--- src/rtl/mem_arbiter_if.sv ---
// Bus bundle between the core's imem/dmem ports, the arbiter and the unified memory.
// The slave modport is the arbiter's view; master is the core-plus-memory environment.
interface mem_arbiter_if #(
  parameter int ADDR_W = 32
);
  logic [15:0]       imem_addr;
  logic              imem_oe;
  logic [31:0]       imem_rdata;
  logic              imem_ready;
  logic [31:0]       dmem_addr;
  logic              dmem_oe;
  logic [31:0]       dmem_wdata;
  logic [3:0]        dmem_we;
  logic [31:0]       dmem_rdata;
  logic              dmem_ready;
  logic [ADDR_W-1:0] mem_addr;
  logic              mem_oe;
  logic [31:0]       mem_wdata;
  logic [3:0]        mem_we;
  logic [31:0]       mem_rdata;
  logic              mem_ready;

  modport slave (
    input  imem_addr, imem_oe, dmem_addr, dmem_oe, dmem_wdata, dmem_we,
           mem_rdata, mem_ready,
    output imem_rdata, imem_ready, dmem_rdata, dmem_ready,
           mem_addr, mem_oe, mem_wdata, mem_we
  );

  modport master (
    output imem_addr, imem_oe, dmem_addr, dmem_oe, dmem_wdata, dmem_we,
           mem_rdata, mem_ready,
    input  imem_rdata, imem_ready, dmem_rdata, dmem_ready,
           mem_addr, mem_oe, mem_wdata, mem_we
  );
endinterface

--- src/rtl/mem_arbiter.sv ---
// Shares one single-ported memory between imem and dmem: dmem has fixed priority,
// and imem is forced through after STARVE_MAX consecutive lost cycles.
module mem_arbiter #(
  parameter int ADDR_W     = 32,
  parameter int STARVE_MAX = 4
) (
  input  logic          clk,
  input  logic          rst,
  mem_arbiter_if.slave  bus
);

  localparam int STARVE_W = $clog2(STARVE_MAX + 1);
  localparam logic [STARVE_W-1:0] STARVE_LIM  = STARVE_W'(STARVE_MAX);
  localparam logic [STARVE_W-1:0] STARVE_ZERO = {STARVE_W{1'b0}};
  localparam logic [STARVE_W-1:0] STARVE_ONE  = STARVE_W'(1);

  typedef enum logic [1:0] {
    OWN_NONE = 2'd0,
    OWN_IMEM = 2'd1,
    OWN_DMEM = 2'd2
  } owner_e;

  owner_e              owner_r, owner_s;
  logic [STARVE_W-1:0] starve_r, starve_s;
  logic                ireq_r, dreq_r;
  logic [ADDR_W-1:0]   hold_addr_r, addr_s;
  logic [3:0]          hold_we_r, we_s;
  logic [31:0]         hold_wdata_r, wdata_s;
  logic                oe_s;
  logic                hold_s;

  // Issue decision: replay the held access, or grant imem/dmem, or go idle.
  always_comb begin
    owner_s  = owner_r;
    starve_s = starve_r;
    addr_s   = hold_addr_r;
    we_s     = hold_we_r;
    wdata_s  = hold_wdata_r;
    oe_s     = 1'b0;
    hold_s   = (owner_r != OWN_NONE) && !bus.mem_ready;
    if (rst) begin
      owner_s  = OWN_NONE;
      starve_s = STARVE_ZERO;
      we_s     = 4'b0000;
    end else if (hold_s) begin
      oe_s = 1'b1;
    end else if (bus.imem_oe && (!bus.dmem_oe || starve_r == STARVE_LIM)) begin
      oe_s     = 1'b1;
      owner_s  = OWN_IMEM;
      starve_s = STARVE_ZERO;
      addr_s   = ADDR_W'(bus.imem_addr);
      we_s     = 4'b0000;
      wdata_s  = bus.dmem_wdata;
    end else if (bus.dmem_oe) begin
      oe_s    = 1'b1;
      owner_s = OWN_DMEM;
      addr_s  = ADDR_W'(bus.dmem_addr);
      we_s    = bus.dmem_we;
      wdata_s = bus.dmem_wdata;
      if (!bus.imem_oe) begin
        starve_s = STARVE_ZERO;
      end else if (starve_r == STARVE_LIM) begin
        starve_s = starve_r;
      end else begin
        starve_s = starve_r + STARVE_ONE;
      end
    end else begin
      owner_s  = OWN_NONE;
      starve_s = STARVE_ZERO;
      we_s     = 4'b0000;
    end
  end

  // Owner, starvation count, request history and the replay copy of the access.
  always_ff @(posedge clk) begin
    if (rst) begin
      owner_r      <= OWN_NONE;
      starve_r     <= STARVE_ZERO;
      ireq_r       <= 1'b0;
      dreq_r       <= 1'b0;
      hold_addr_r  <= {ADDR_W{1'b0}};
      hold_we_r    <= 4'b0000;
      hold_wdata_r <= 32'h0000_0000;
    end else begin
      owner_r  <= owner_s;
      starve_r <= starve_s;
      ireq_r   <= bus.imem_oe;
      dreq_r   <= bus.dmem_oe;
      if (oe_s) begin
        hold_addr_r  <= addr_s;
        hold_we_r    <= we_s;
        hold_wdata_r <= wdata_s;
      end else begin
        hold_addr_r  <= hold_addr_r;
        hold_we_r    <= hold_we_r;
        hold_wdata_r <= hold_wdata_r;
      end
    end
  end

  assign bus.mem_oe    = oe_s;
  assign bus.mem_addr  = addr_s;
  assign bus.mem_we    = we_s;
  assign bus.mem_wdata = wdata_s;

  // A requester that lost arbitration last cycle sees ready=0 and holds its request.
  assign bus.imem_ready = !ireq_r || ((owner_r == OWN_IMEM) && bus.mem_ready);
  assign bus.dmem_ready = !dreq_r || ((owner_r == OWN_DMEM) && bus.mem_ready);
  assign bus.imem_rdata = bus.mem_rdata;
  assign bus.dmem_rdata = bus.mem_rdata;

endmodule

--- src/flat_wrapper.sv ---
// flat-port wrapper written by rule: the top's interface ports become plain ports
module mem_arbiter_flat 
#(
  parameter int ADDR_W     = 32,
  parameter int STARVE_MAX = 4
)
  (clk, rst, bus_imem_addr, bus_imem_oe, bus_dmem_addr, bus_dmem_oe, bus_dmem_wdata, bus_dmem_we, bus_mem_rdata, bus_mem_ready, bus_imem_rdata, bus_imem_ready, bus_dmem_rdata, bus_dmem_ready, bus_mem_addr, bus_mem_oe, bus_mem_wdata, bus_mem_we);
  mem_arbiter_if #(.ADDR_W(ADDR_W)) bus_i ();
  input  logic clk;
  input  logic rst;
  input wire logic [$bits(bus_i.imem_addr)-1:0] bus_imem_addr;
  input wire logic [$bits(bus_i.imem_oe)-1:0] bus_imem_oe;
  input wire logic [$bits(bus_i.dmem_addr)-1:0] bus_dmem_addr;
  input wire logic [$bits(bus_i.dmem_oe)-1:0] bus_dmem_oe;
  input wire logic [$bits(bus_i.dmem_wdata)-1:0] bus_dmem_wdata;
  input wire logic [$bits(bus_i.dmem_we)-1:0] bus_dmem_we;
  input wire logic [$bits(bus_i.mem_rdata)-1:0] bus_mem_rdata;
  input wire logic [$bits(bus_i.mem_ready)-1:0] bus_mem_ready;
  output wire logic [$bits(bus_i.imem_rdata)-1:0] bus_imem_rdata;
  output wire logic [$bits(bus_i.imem_ready)-1:0] bus_imem_ready;
  output wire logic [$bits(bus_i.dmem_rdata)-1:0] bus_dmem_rdata;
  output wire logic [$bits(bus_i.dmem_ready)-1:0] bus_dmem_ready;
  output wire logic [$bits(bus_i.mem_addr)-1:0] bus_mem_addr;
  output wire logic [$bits(bus_i.mem_oe)-1:0] bus_mem_oe;
  output wire logic [$bits(bus_i.mem_wdata)-1:0] bus_mem_wdata;
  output wire logic [$bits(bus_i.mem_we)-1:0] bus_mem_we;
  assign bus_i.imem_addr = bus_imem_addr;
  assign bus_i.imem_oe = bus_imem_oe;
  assign bus_i.dmem_addr = bus_dmem_addr;
  assign bus_i.dmem_oe = bus_dmem_oe;
  assign bus_i.dmem_wdata = bus_dmem_wdata;
  assign bus_i.dmem_we = bus_dmem_we;
  assign bus_i.mem_rdata = bus_mem_rdata;
  assign bus_i.mem_ready = bus_mem_ready;
  assign bus_imem_rdata = bus_i.imem_rdata;
  assign bus_imem_ready = bus_i.imem_ready;
  assign bus_dmem_rdata = bus_i.dmem_rdata;
  assign bus_dmem_ready = bus_i.dmem_ready;
  assign bus_mem_addr = bus_i.mem_addr;
  assign bus_mem_oe = bus_i.mem_oe;
  assign bus_mem_wdata = bus_i.mem_wdata;
  assign bus_mem_we = bus_i.mem_we;
  mem_arbiter #(.ADDR_W(ADDR_W), .STARVE_MAX(STARVE_MAX)) u_core (.clk(clk), .rst(rst), .bus(bus_i));
endmodule
--- config.mk ---
export PLATFORM = ihp-sg13g2
export DESIGN_NAME = mem_arbiter_flat
export DESIGN_NICKNAME = d
export VERILOG_FILES = /design/src/rtl/mem_arbiter_if.sv /design/src/rtl/mem_arbiter.sv /design/src/flat_wrapper.sv
export SDC_FILE = /design/constraint.sdc
export NUM_CORES = 1
export LEC_CHECK = 0
export ABC_AREA = 1
export BUFFER_PORTS_ARGS = -buffer_cell sg13g2_buf_2
export CORE_ASPECT_RATIO = 1.75
export CORE_MARGIN = 24
export CORE_UTILIZATION = 50
export CTS_BUF_LIST = sg13g2_buf_16
export DETAILED_ROUTE_END_ITERATION = 16
export PLACE_DENSITY = 0.85
export SLEW_MARGIN = 15
export SYNTH_ARGS = -nofsm -noshare
export SYNTH_HDL_FRONTEND = slang
export SYNTH_SLANG_ARGS = --single-unit
--- constraint.sdc ---
create_clock -name clk -period 2.95 [get_ports clk]
set_input_delay 0.59 -clock clk [delete_from_list [all_inputs] [get_ports clk]]
set_output_delay 0.59 -clock clk [all_outputs]
set_load 0.03 [all_outputs]
## Yosys cells after proc, flatten, opt, wreduce, memory -nomap -nowiden

Cells that the tools add are included.

- Word-level logic and storage cells: 48
- Bits of input ports: 121
- Register bits after elaboration: 75
- Output and inout port bits: 135

- Multiplexer cells: 22
- Eq/ne operators: 4
- Reduce and logical (&&, ||, !) cells: 13
- Bitwise gates (word level): 1
- Add/sub/neg operators: 1

Operators with widths:

| operator | count |
|---|---|
| $mux W32 | 8 |
| $mux W4 | 4 |
| $mux W3 | 4 |
| $logic_and A1 B1 Y1 | 4 |
| $logic_not A1 Y1 | 4 |
| $mux W1 | 4 |
| $mux W2 | 2 |
| $ne A4 B4 Y1 const B | 1 |
| $add A3 B1 Y3 const B | 1 |
| $eq A3 B3 Y1 const B | 1 |
| $logic_or A1 B1 Y1 | 3 |
| $eq A2 B1 Y1 const B | 1 |
| $eq A2 B2 Y1 const B | 1 |
| $reduce_and A2 Y1 | 1 |
| $reduce_bool A2 Y1 | 1 |
| $not A1 Y1 | 1 |

## Logic depth before layout (Yosys ltp)

Gate-level depths: netlist of run 1.

- Word-level depth: 6
- Depth in mapped cells: 11
- Mapped depth without buffers: 9

## Worst setup path before layout of run 1

OpenSTA, ideal clock, no wires.

- Path kind: input-to-output
- From: in bus_mem_ready
- To: out bus_mem_wdata[10]
- Stages on the path: 10
- Setup slack: 0.888 ns
- Required time: 2.360 ns
- Buffers on the path: 3
- Data arrival time: 1.472 ns
- Cells stage by stage: inv_2 > nand2_2 > nand2_2 > nor2_2 > nand2_1 > buf_4 > buf_8 > buf_8 > o21ai_1 > inv_1

- Word-level cells in the longest chain between the ends: 4

RTL lines:

| what | line | RTL |
|---|---|---|
| from (decl) | flat_wrapper.sv:18 | `input wire logic [$bits(bus_i.mem_ready)-1:0] bus_mem_ready;` |
| $logic_not A1 Y1 | mem_arbiter.sv:40 | `hold_s = (owner_r != OWN_NONE) && !bus.mem_ready;` |
| $logic_and A1 B1 Y1 | mem_arbiter.sv:40 |  |
| $mux W32 | mem_arbiter.sv:45 | `end else if (hold_s) begin` |
| $mux W32 | mem_arbiter.sv:41 | `if (rst) begin` |
| to (decl) | flat_wrapper.sv:25 | `output wire logic [$bits(bus_i.mem_wdata)-1:0] bus_mem_wdata;` |

No other way between the ends.

## Worst setup path in the final report of run 1

- From: in bus_mem_ready
- To: out bus_mem_addr[6]

- Word-level cells in the longest chain between the ends: 4

RTL lines:

| what | line | RTL |
|---|---|---|
| $logic_not A1 Y1 | mem_arbiter.sv:40 |  |
| $logic_and A1 B1 Y1 | mem_arbiter.sv:40 |  |
| $mux W32 | mem_arbiter.sv:45 |  |
| $mux W32 | mem_arbiter.sv:41 |  |
| to (decl) | flat_wrapper.sv:23 | `output wire logic [$bits(bus_i.mem_addr)-1:0] bus_mem_addr;` |

No other way between the ends.

==> qor.yml, run 1 <==
synth.most_common_cell: "nand2_1"
routedWlPerCell_um: 22.7
die_w_um: 140
syn_inst: 534
fillCellCount: 718
h-tree-depth: 4
clock_skew_ps: 7.14
regArea_sq_um: 3670
critPathRequiredTime_ps: 2360
path_class: "in2out"
clkTransAtPathRegs_ps: 20
fmaxAchievable_ghz: 0.418
p_leak_nw: 344
synth_commonest_cells: "97 x nand2_1, 75 x buf_1, 75 x dfrbpq_1, 56 x inv_1, 45 x nand3_1"
drtPass1Iterations: 4
cts_buffer_depth: 2
cts_tree: "done"
setup_violations: 0
dpl.cell_count: 716
violations: "max-fanout violations"
worstSetupStartpoint: "bus_mem_ready"
slew_violations: 0
synth_largest_area_cell: "dfrbpq_1"
wl_metal2_um: 9710
wl_metal4_um: 660
hold_violations: 0
post_cts_resized: 0
worstReg2RegEnd: "u_core.hold_addr_r[3]$_SDFFE_PP0P_"
start_util: 0.519
maxSlewHeadroom: 0.917
synth_area_sq_um: 7340
grt_pass1_wl_um: 25000
cts_setup_buffers: 0
status: "finished, violations left"
rsz0062_at_grt: "no"
grt_max_degree: 17
ys_ff_latch: 75
dp_hpwl_um: 14100
critical_path.startpoint_type: "primary input"
antenna_cells: 0
tightestPinTransition_ps: 208
multi_input_area_sq_um: 2600
timing.hold.ws_ps: 307
vias_per_cell: 4.85
drt_iter0_markers: 207
reg2reg_setup_slack_ps: 1540
ioPinCount: 256
fin_crit_sh: 0.811
min_period_ps: 2390
grtUsageTotal: 0.0794
rows: 41
hp-start: "u_core.hold_addr_r[22]$_SDFFE_PP0P_"
drive_above_1_share: 0.247
synth_top_cell_area_share: 0.501
cts_hold_buf: 0
layoutNonFillerInstCount: 738
synthTopCellsByArea: "dfrbpq_1 50%, nand2_1 9.6%, buf_1 7.4%"
drc_errors: 0
power_mw: 3.03
arrival_ps: 1800
r2r-start: "u_core.starve_r[0]$_SDFFE_PP0P_"
drt_wl_total_um: 16700
dr_wl_metal3_um: 6370
r2r_cells: 9
max-cap-violations: 0
place_congestion: 0.575
crit_path_end_kind: "output port"
cp-endpoint: "bus_mem_addr[6]"
synthFlopType: "dfrbpq_1"
drv_fanout: 1
area_growth_pct: 31.4
grt_overflow: 0
crit_path_max_fanout: 7
port_buffers: 159
core_sq_um: 14100
final_antenna_net_count: 0
avgSynthCellArea_sq_um: 13.7
fp.dieH_um: 208
nets: 856
clock_sinks: 75
clk_latency_ps: 210
num_vias: 3581
taps: 0
peakVddDrop_mv: 10.1
ys.warnings.count: 1
min_path_type: "reg2reg"
cts_buffers: 17
yosysSeqAreaShare: 0.501
ys_types: 21
die_area_sq_um: 29100
setup_tns_ps: 0
power_density_nw_per_um2: 314
grt_pass1_vias: 3659
root_buffer: "buf_16"
antenna_found_initial: 0
sequential cells by signal (all words and copies together) (netlist names):
signal / cells
u_core.owner_r: 2
u_core.hold_we_r: 4
u_core.dreq_r: 1
u_core.hold_addr_r: 32
u_core.starve_r: 3
u_core.ireq_r: 1
u_core.hold_wdata_r: 32
per-stage QoR:
step                      worst slack [ps]  instance area, sq um  utilization
after floorplan                        888                  7880            -
after global placement                 584                  8850        0.626
after detailed placement               562                  8850        0.626
after CTS                              555                  9650        0.683
after global routing                   411                  9650        0.683
final                                  559                  9650        0.683
layer usage:
| layer | share of wire | track usage |
|---|---|---|
| Metal5 | 0.000060 | 0 |
| Metal4 | 0.039 | 0.00777 |
| Metal3 | 0.38 | 0.106 |
| Metal2 | 0.58 | 0.219 |
cell families after synthesis:
family,synth area share
other,0.000989
and+or+nand+nor,0.284
AOI/OAI and AO/OA,0.0705
buffers and inverters,0.144
DFF,0.501
placed cells by master, fill, tap and decap left out:
cell type / instances
buf_2: 159
nand2_1: 97
dfrbpq_1: 75
tiehi: 75
inv_1: 61
nand3_1: 45
nor2_1: 39
o21ai_1: 39
buf_1: 38
nand2b_1: 33
nor2b_1: 32
a21oi_1: 18
buf_16: 17
nand2_2: 3
nor3_1: 2
inv_2: 1
nor2_2: 1
nor3_2: 1
nor4_1: 1
and2_1: 1
power breakdown:
group,switching [mW],internal (mW)
Combinational,0.255,0.144
Clock,0.326,0.835
Sequential,0.0114,1.46
critical path: stages:
cell	delay [ps]
buf_2	70
inv_2	40
nand2_2	40
nand2_2	80
nor2_2	120
nand2_1	170
buf_1	160
buf_1	150
nand2_1	60
nand2_1	60
nor2b_1	90
inv_1	60
buf_2	120
worst min-delay path by stage:
stage | to | cells after the start
finish | u_core.hold_addr_r[22]$_SDFFE_PP0P_ | 2
global route | u_core.hold_addr_r[16]$_SDFFE_PP0P_ | 2
CTS | u_core.hold_addr_r[28]$_SDFFE_PP0P_ | 2
detailed placement | u_core.hold_addr_r[28]$_SDFFE_PP0P_ | 2
global placement | u_core.hold_addr_r[21]$_SDFFE_PP0P_ | 2
floorplan | u_core.hold_addr_r[26]$_SDFFE_PP0P_ | 2
layout make-up:
type,instances,area share
Clock inverter,5,0.00282
Clock buffer,17,0.0799
Sequential cell,75,0.381
Multi-Input combinational cell,312,0.270
Timing Repair Buffer,197,0.178
Inverter,57,0.0323
Tie cell,75,0.0564
(Power assumes the default switching activity.)
==> run 2: changes to the inputs <==
ABC_AREA = 0   (was 1)
CORE_UTILIZATION = 43   (was 50)
PLACE_DENSITY = 0.76   (was 0.85)
clock period = 2 ns   (was 2.95 ns; I/O delays follow)
==> qor.yml, run 2 <==
tightestPinTransition_ps: 202
r2r-start: "u_core.owner_r[1]$_SDFFE_PP0N_"
peakVddDrop_mv: 5.51
fmaxAchievable_ghz: 0.528
reg2reg_setup_slack_ps: 650
synth_commonest_cells: "84 x buf_1, 75 x dfrbpq_1, 48 x nand2b_1, 41 x a22oi_1, 38 x a21oi_1"
drc_errors: 0
grt_pass1_wl_um: 28400
clkTransAtPathRegs_ps: 20
grt_pass1_vias: 4051
worstReg2RegEnd: "u_core.hold_wdata_r[11]$_SDFFE_PP0P_"
die_w_um: 151
cts_hold_buf: 0
core_sq_um: 17800
setup_violations: 0
ys.warnings.count: 1
mostFrequentLayoutCells: "166 x buf_2, 75 x dfrbpq_1, 75 x tiehi"
fin_util: 0.576
num_vias: 3870
dpl.cell_count: 684
grt_max_degree: 17
clock_skew_ps: 17.4
slew_violations: 0
rows: 46
drt_iter0_markers: 191
antenna_found_initial: 0
fp.dieH_um: 227
root_buffer: "buf_16"
p_leak_nw: 537
critical_path.startpoint_type: "register"
min_path_type: "reg2reg"
place_congestion: 0.586
grtUsageTotal: 0.0757
vias_per_cell: 5.46
yosysSeqAreaShare: 0.465
min_period_ps: 1890
timing.hold.ws_ps: 299
avgSynthCellArea_sq_um: 15.9
fin_crit_sh: 0.947
die_area_sq_um: 34200
layoutNonFillerInstCount: 709
crit_path_max_fanout: 8
hold_violations: 0
synth_area_sq_um: 7910
hold_end: "u_core.hold_addr_r[18]$_SDFFE_PP0P_"
crit_path_end_kind: "output port"
cts_buffer_depth: 2
hp-start: "u_core.hold_addr_r[18]$_SDFFE_PP0P_"
setup_tns_ps: 0
drive_above_1_share: 0.307
place_area_sq_um: 9410
area_growth_pct: 29.6
power_density_nw_per_um2: 445
final_antenna_net_count: 0
synthTopCellsByArea: "dfrbpq_1 46%, buf_1 7.7%, mux2_2 7.1%"
drt_wl_total_um: 19000
synth.most_common_cell: "buf_1"
holdPathStages: 2
grt_overflow: 0
maxSlewHeadroom: 0.920
start_util: 0.445
cts_buffers: 17
status: "finished, violations left"
final_common_cell: "buf_2"
arrival_ps: 1490
fillCellCount: 999
clk_latency_ps: 220
ioPinCount: 256
max-cap-violations: 0
ys_types: 26
port_buffers: 159
wl_metal4_um: 408
synthFlopType: "dfrbpq_1"
ys_ff_latch: 75
violations: "max-fanout violations"
clock_sinks: 75
synth_largest_area_cell: "dfrbpq_1"
wl_metal2_um: 10400
dp_hpwl_um: 15800
dr_wl_metal3_um: 8200
drtPass1Iterations: 4
fin_area_sq_um: 10200
path_class: "reg2out"
worstSetupStartpoint: "u_core.owner_r[1]$_SDFFE_PP0N_"
routedWlPerCell_um: 26.8
taps: 0
drv_fanout: 1
cts_tree: "done"
critPathRequiredTime_ps: 1600
largestRegisters: "u_core.hold_addr_r: 32 flops, u_core.hold_wdata_r: 32 flops, u_core.hold_we_r: 4 flops"
synth_top_cell_area_share: 0.465
syn_inst: 497
h-tree-depth: 4
r2r_cells: 7
antenna_cells: 0
nets: 827
-- run 2: cell types whose count changed after synthesis, moves of 28 or more --
cell / change
a22oi_1: +41
and2_1: +32
inv_1: -49
mux2_2: +28
nand2_1: -74
nand3_1: -45
-- run 2: cell type report --
cell class                 instances  area [sq um]  share of cell area
sequential                        75          3670               0.359
multi-input combinational        311          3260               0.318
timing repair buffer             219          1930               0.188
clock buffer                      17           771              0.0753
tie                               75           544              0.0531
inverter                           7          38.1             0.00372
clock inverter                     5          27.2             0.00266
-- run 2: power breakdown --
group	switching, mW	internal (mW)	total, mW
Clock	0.496	1.23	1.73
Combinational	0.381	0.280	0.661
Sequential	0.0230	2.15	2.17
-- run 2: kinds of logic after synthesis --
logic type | Yosys count | synth area share
compound gates | 120 | 0.157
xor+xnor | 1 | 0.00184
buf+inv | 110 | 0.123
flops | 75 | 0.465
mux | 32 | 0.0799
other cells | 1 | 0.000918
simple gates | 158 | 0.172
-- run 2: worst max-delay path by stage --
stage | to | depth (start not counted) | slack [ps]
floorplan | bus_mem_addr[16] | 6 | 450
global placement | bus_mem_addr[3] | 8 | 180
detailed placement | bus_mem_wdata[24] | 7 | 130
CTS | bus_mem_wdata[24] | 6 | 50
global route | bus_mem_wdata[11] | 7 | -1
finish | bus_mem_wdata[11] | 7 | 110
-- run 2: critical path: stages, from the launching register on --
cell	delay, ps
dfrbpq_1	200
or2_2	190
a221oi_1	200
buf_8	140
buf_8	80
buf_2	140
mux2_2	220
buf_2	120
-- run 2: what timing repair did --
| item | CTS | global route |
|---|---|---|
| setup buffers | 0 | 3 |
| endpoints found under the setup margin | 0 | 35 |
| gates resized for setup | 0 | 7 |
-- run 2: layer usage --
metal	track usage	vias to the layer above	part of all wire
Metal4	0.00225	0	0.022
Metal3	0.113	98	0.43
Metal5	0	-	0
Metal1	-	2017	-
Metal2	0.196	1755	0.55
-- run 2: stage by stage --
| stage | total power [mW] | setup slack (ps) |
|---|---|---|
| 2_1_floorplan | 2.70 | 446 |
| 3_3_place_gp | 2.83 | 177 |
| 3_5_place_dp | 2.84 | 129 |
| 4_1_cts | 4.59 | 50.0 |
| 5_1_grt | 4.71 | -0.969 |
| 6_report | 4.56 | 106 |
==> run 3: changes to the inputs <==
REMOVE_ABC_BUFFERS = 1   (was unset)
==> qor.yml, run 3 (same netlist as run 2, synthesis figures left out) <==
area_growth_pct: 31.0
drv_fanout: 1
multi_input_area_sq_um: 3250
maxSlewHeadroom: 0.834
crit_path_end_kind: "output port"
critPathRequiredTime_ps: 1600
start_util: 0.445
grt_max_degree: 17
fmaxAchievable_ghz: 0.531
grt_pass1_vias: 4178
drc_errors: 0
fin_util: 0.582
num_vias: 4006
p_leak_nw: 534
status: "finished, violations left"
root_buffer: "buf_16"
fp.dieH_um: 227
clkTransAtPathRegs_ps: 20
rows: 46
ioPinCount: 256
cts_tree: "done"
fin_crit_sh: 0.941
antenna_cells: 0
vias_per_cell: 5.59
cts_hold_buf: 0
h-tree-depth: 4
violations: "max-fanout violations"
drt_iter0_markers: 189
grt_overflow: 0
taps: 0
dp_hpwl_um: 17500
hold_violations: 0
rsz0062_at_grt: "yes"
critical_path.startpoint_type: "register"
clock_skew_ps: 13.4
core_sq_um: 17800
power_density_nw_per_um2: 441
crit_path_max_fanout: 8
antenna_found_initial: 0
grtUsageTotal: 0.0824
routedWlPerCell_um: 29.2
place_congestion: 0.554
drive_above_1_share: 0.305
slew_violations: 0
clock_sinks: 75
drtPass1Iterations: 4
min_path_type: "reg2reg"
mostFrequentLayoutCells: "164 x buf_2, 75 x dfrbpq_1, 75 x tiehi"
arrival_ps: 1480
timing.hold.ws_ps: 303
final_common_cell: "buf_2"
dpl.cell_count: 693
nets: 835
min_period_ps: 1880
largestRegisters: "u_core.hold_addr_r: 32 flops, u_core.hold_wdata_r: 32 flops, u_core.hold_we_r: 4 flops"
fin_ws_ps: 117
final_antenna_net_count: 0
port_buffers: 159
cts_buffer_depth: 2
setup_violations: 0
die_area_sq_um: 34200
cts_buffers: 17
regArea_sq_um: 3670
dp_slack_ps: -81.4
path_class: "reg2out"
drt_wl_total_um: 21000
die_w_um: 151
grt_pass1_wl_um: 30000
clk_latency_ps: 220
peakVddDrop_mv: 4.34
power_mw: 4.57
layoutNonFillerInstCount: 717
tightestPinTransition_ps: 417
fillCellCount: 964
max-cap-violations: 0
-- run 3: where the power goes --
part	switching, mW	internal [mW]
Sequential	0.0217	2.15
Clock	0.500	1.23
Combinational	0.377	0.289
Total	0.899	3.67
-- run 3: final cells by class --
cell class,count,area share
repair buffers,227,0.198
clock inverters,5,0.00263
tie cells,75,0.0526
inverters,7,0.00368
flip-flops and latches,75,0.355
multi-input cells,311,0.314
clock buffers,17,0.0745
-- run 3: critical path, stage by stage, from the launching register on --
cell      delay [ps]
dfrbpq_1         190
or2_2            200
a221oi_1         140
buf_2            120
buf_8             90
buf_8             70
buf_4            110
buf_1             80
nand2b_1          80
nand2_1           50
buf_2            120
-- run 3: final timing paths --
path,from,to,slack [ps],cells past startpoint
max reg2reg,u_core.owner_r[1]$_SDFFE_PP0N_,u_core.hold_addr_r[23]$_SDFFE_PP0P_,440,6
max,u_core.owner_r[1]$_SDFFE_PP0N_,bus_mem_addr[7],120,10
min reg2reg,u_core.hold_addr_r[22]$_SDFFE_PP0P_,u_core.hold_addr_r[22]$_SDFFE_PP0P_,300,2
min,u_core.hold_addr_r[22]$_SDFFE_PP0P_,u_core.hold_addr_r[22]$_SDFFE_PP0P_,300,2
-- run 3: per-layer routing --
layer / wire, um / GRT usage / part of all wire / up-vias
Metal1: - / - / - / 2037
Metal2: 10200 / 0.190 / 0.49 / 1797
Metal3: 9220 / 0.127 / 0.44 / 120
Metal4: 445 / 0 / 0.021 / 52
Metal5: 1120 / 0.0169 / 0.053 / -
-- run 3: metrics by stage --
step / instance area (sq um) / setup TNS (ps)
after CTS: 10300 / 0
after detailed placement: 9530 / -528
after global placement: 9510 / 0
after global routing: 10400 / -15.5
after floorplan: 7510 / -216920
final: 10400 / 0
-- run 3: what timing repair did --
action                                 CTS  global route
setup buffers                            2             0
resized for setup                        1             4
endpoints found under the hold margin    0             0
pin swaps                                1             0
setup endpoints to repair               28            26
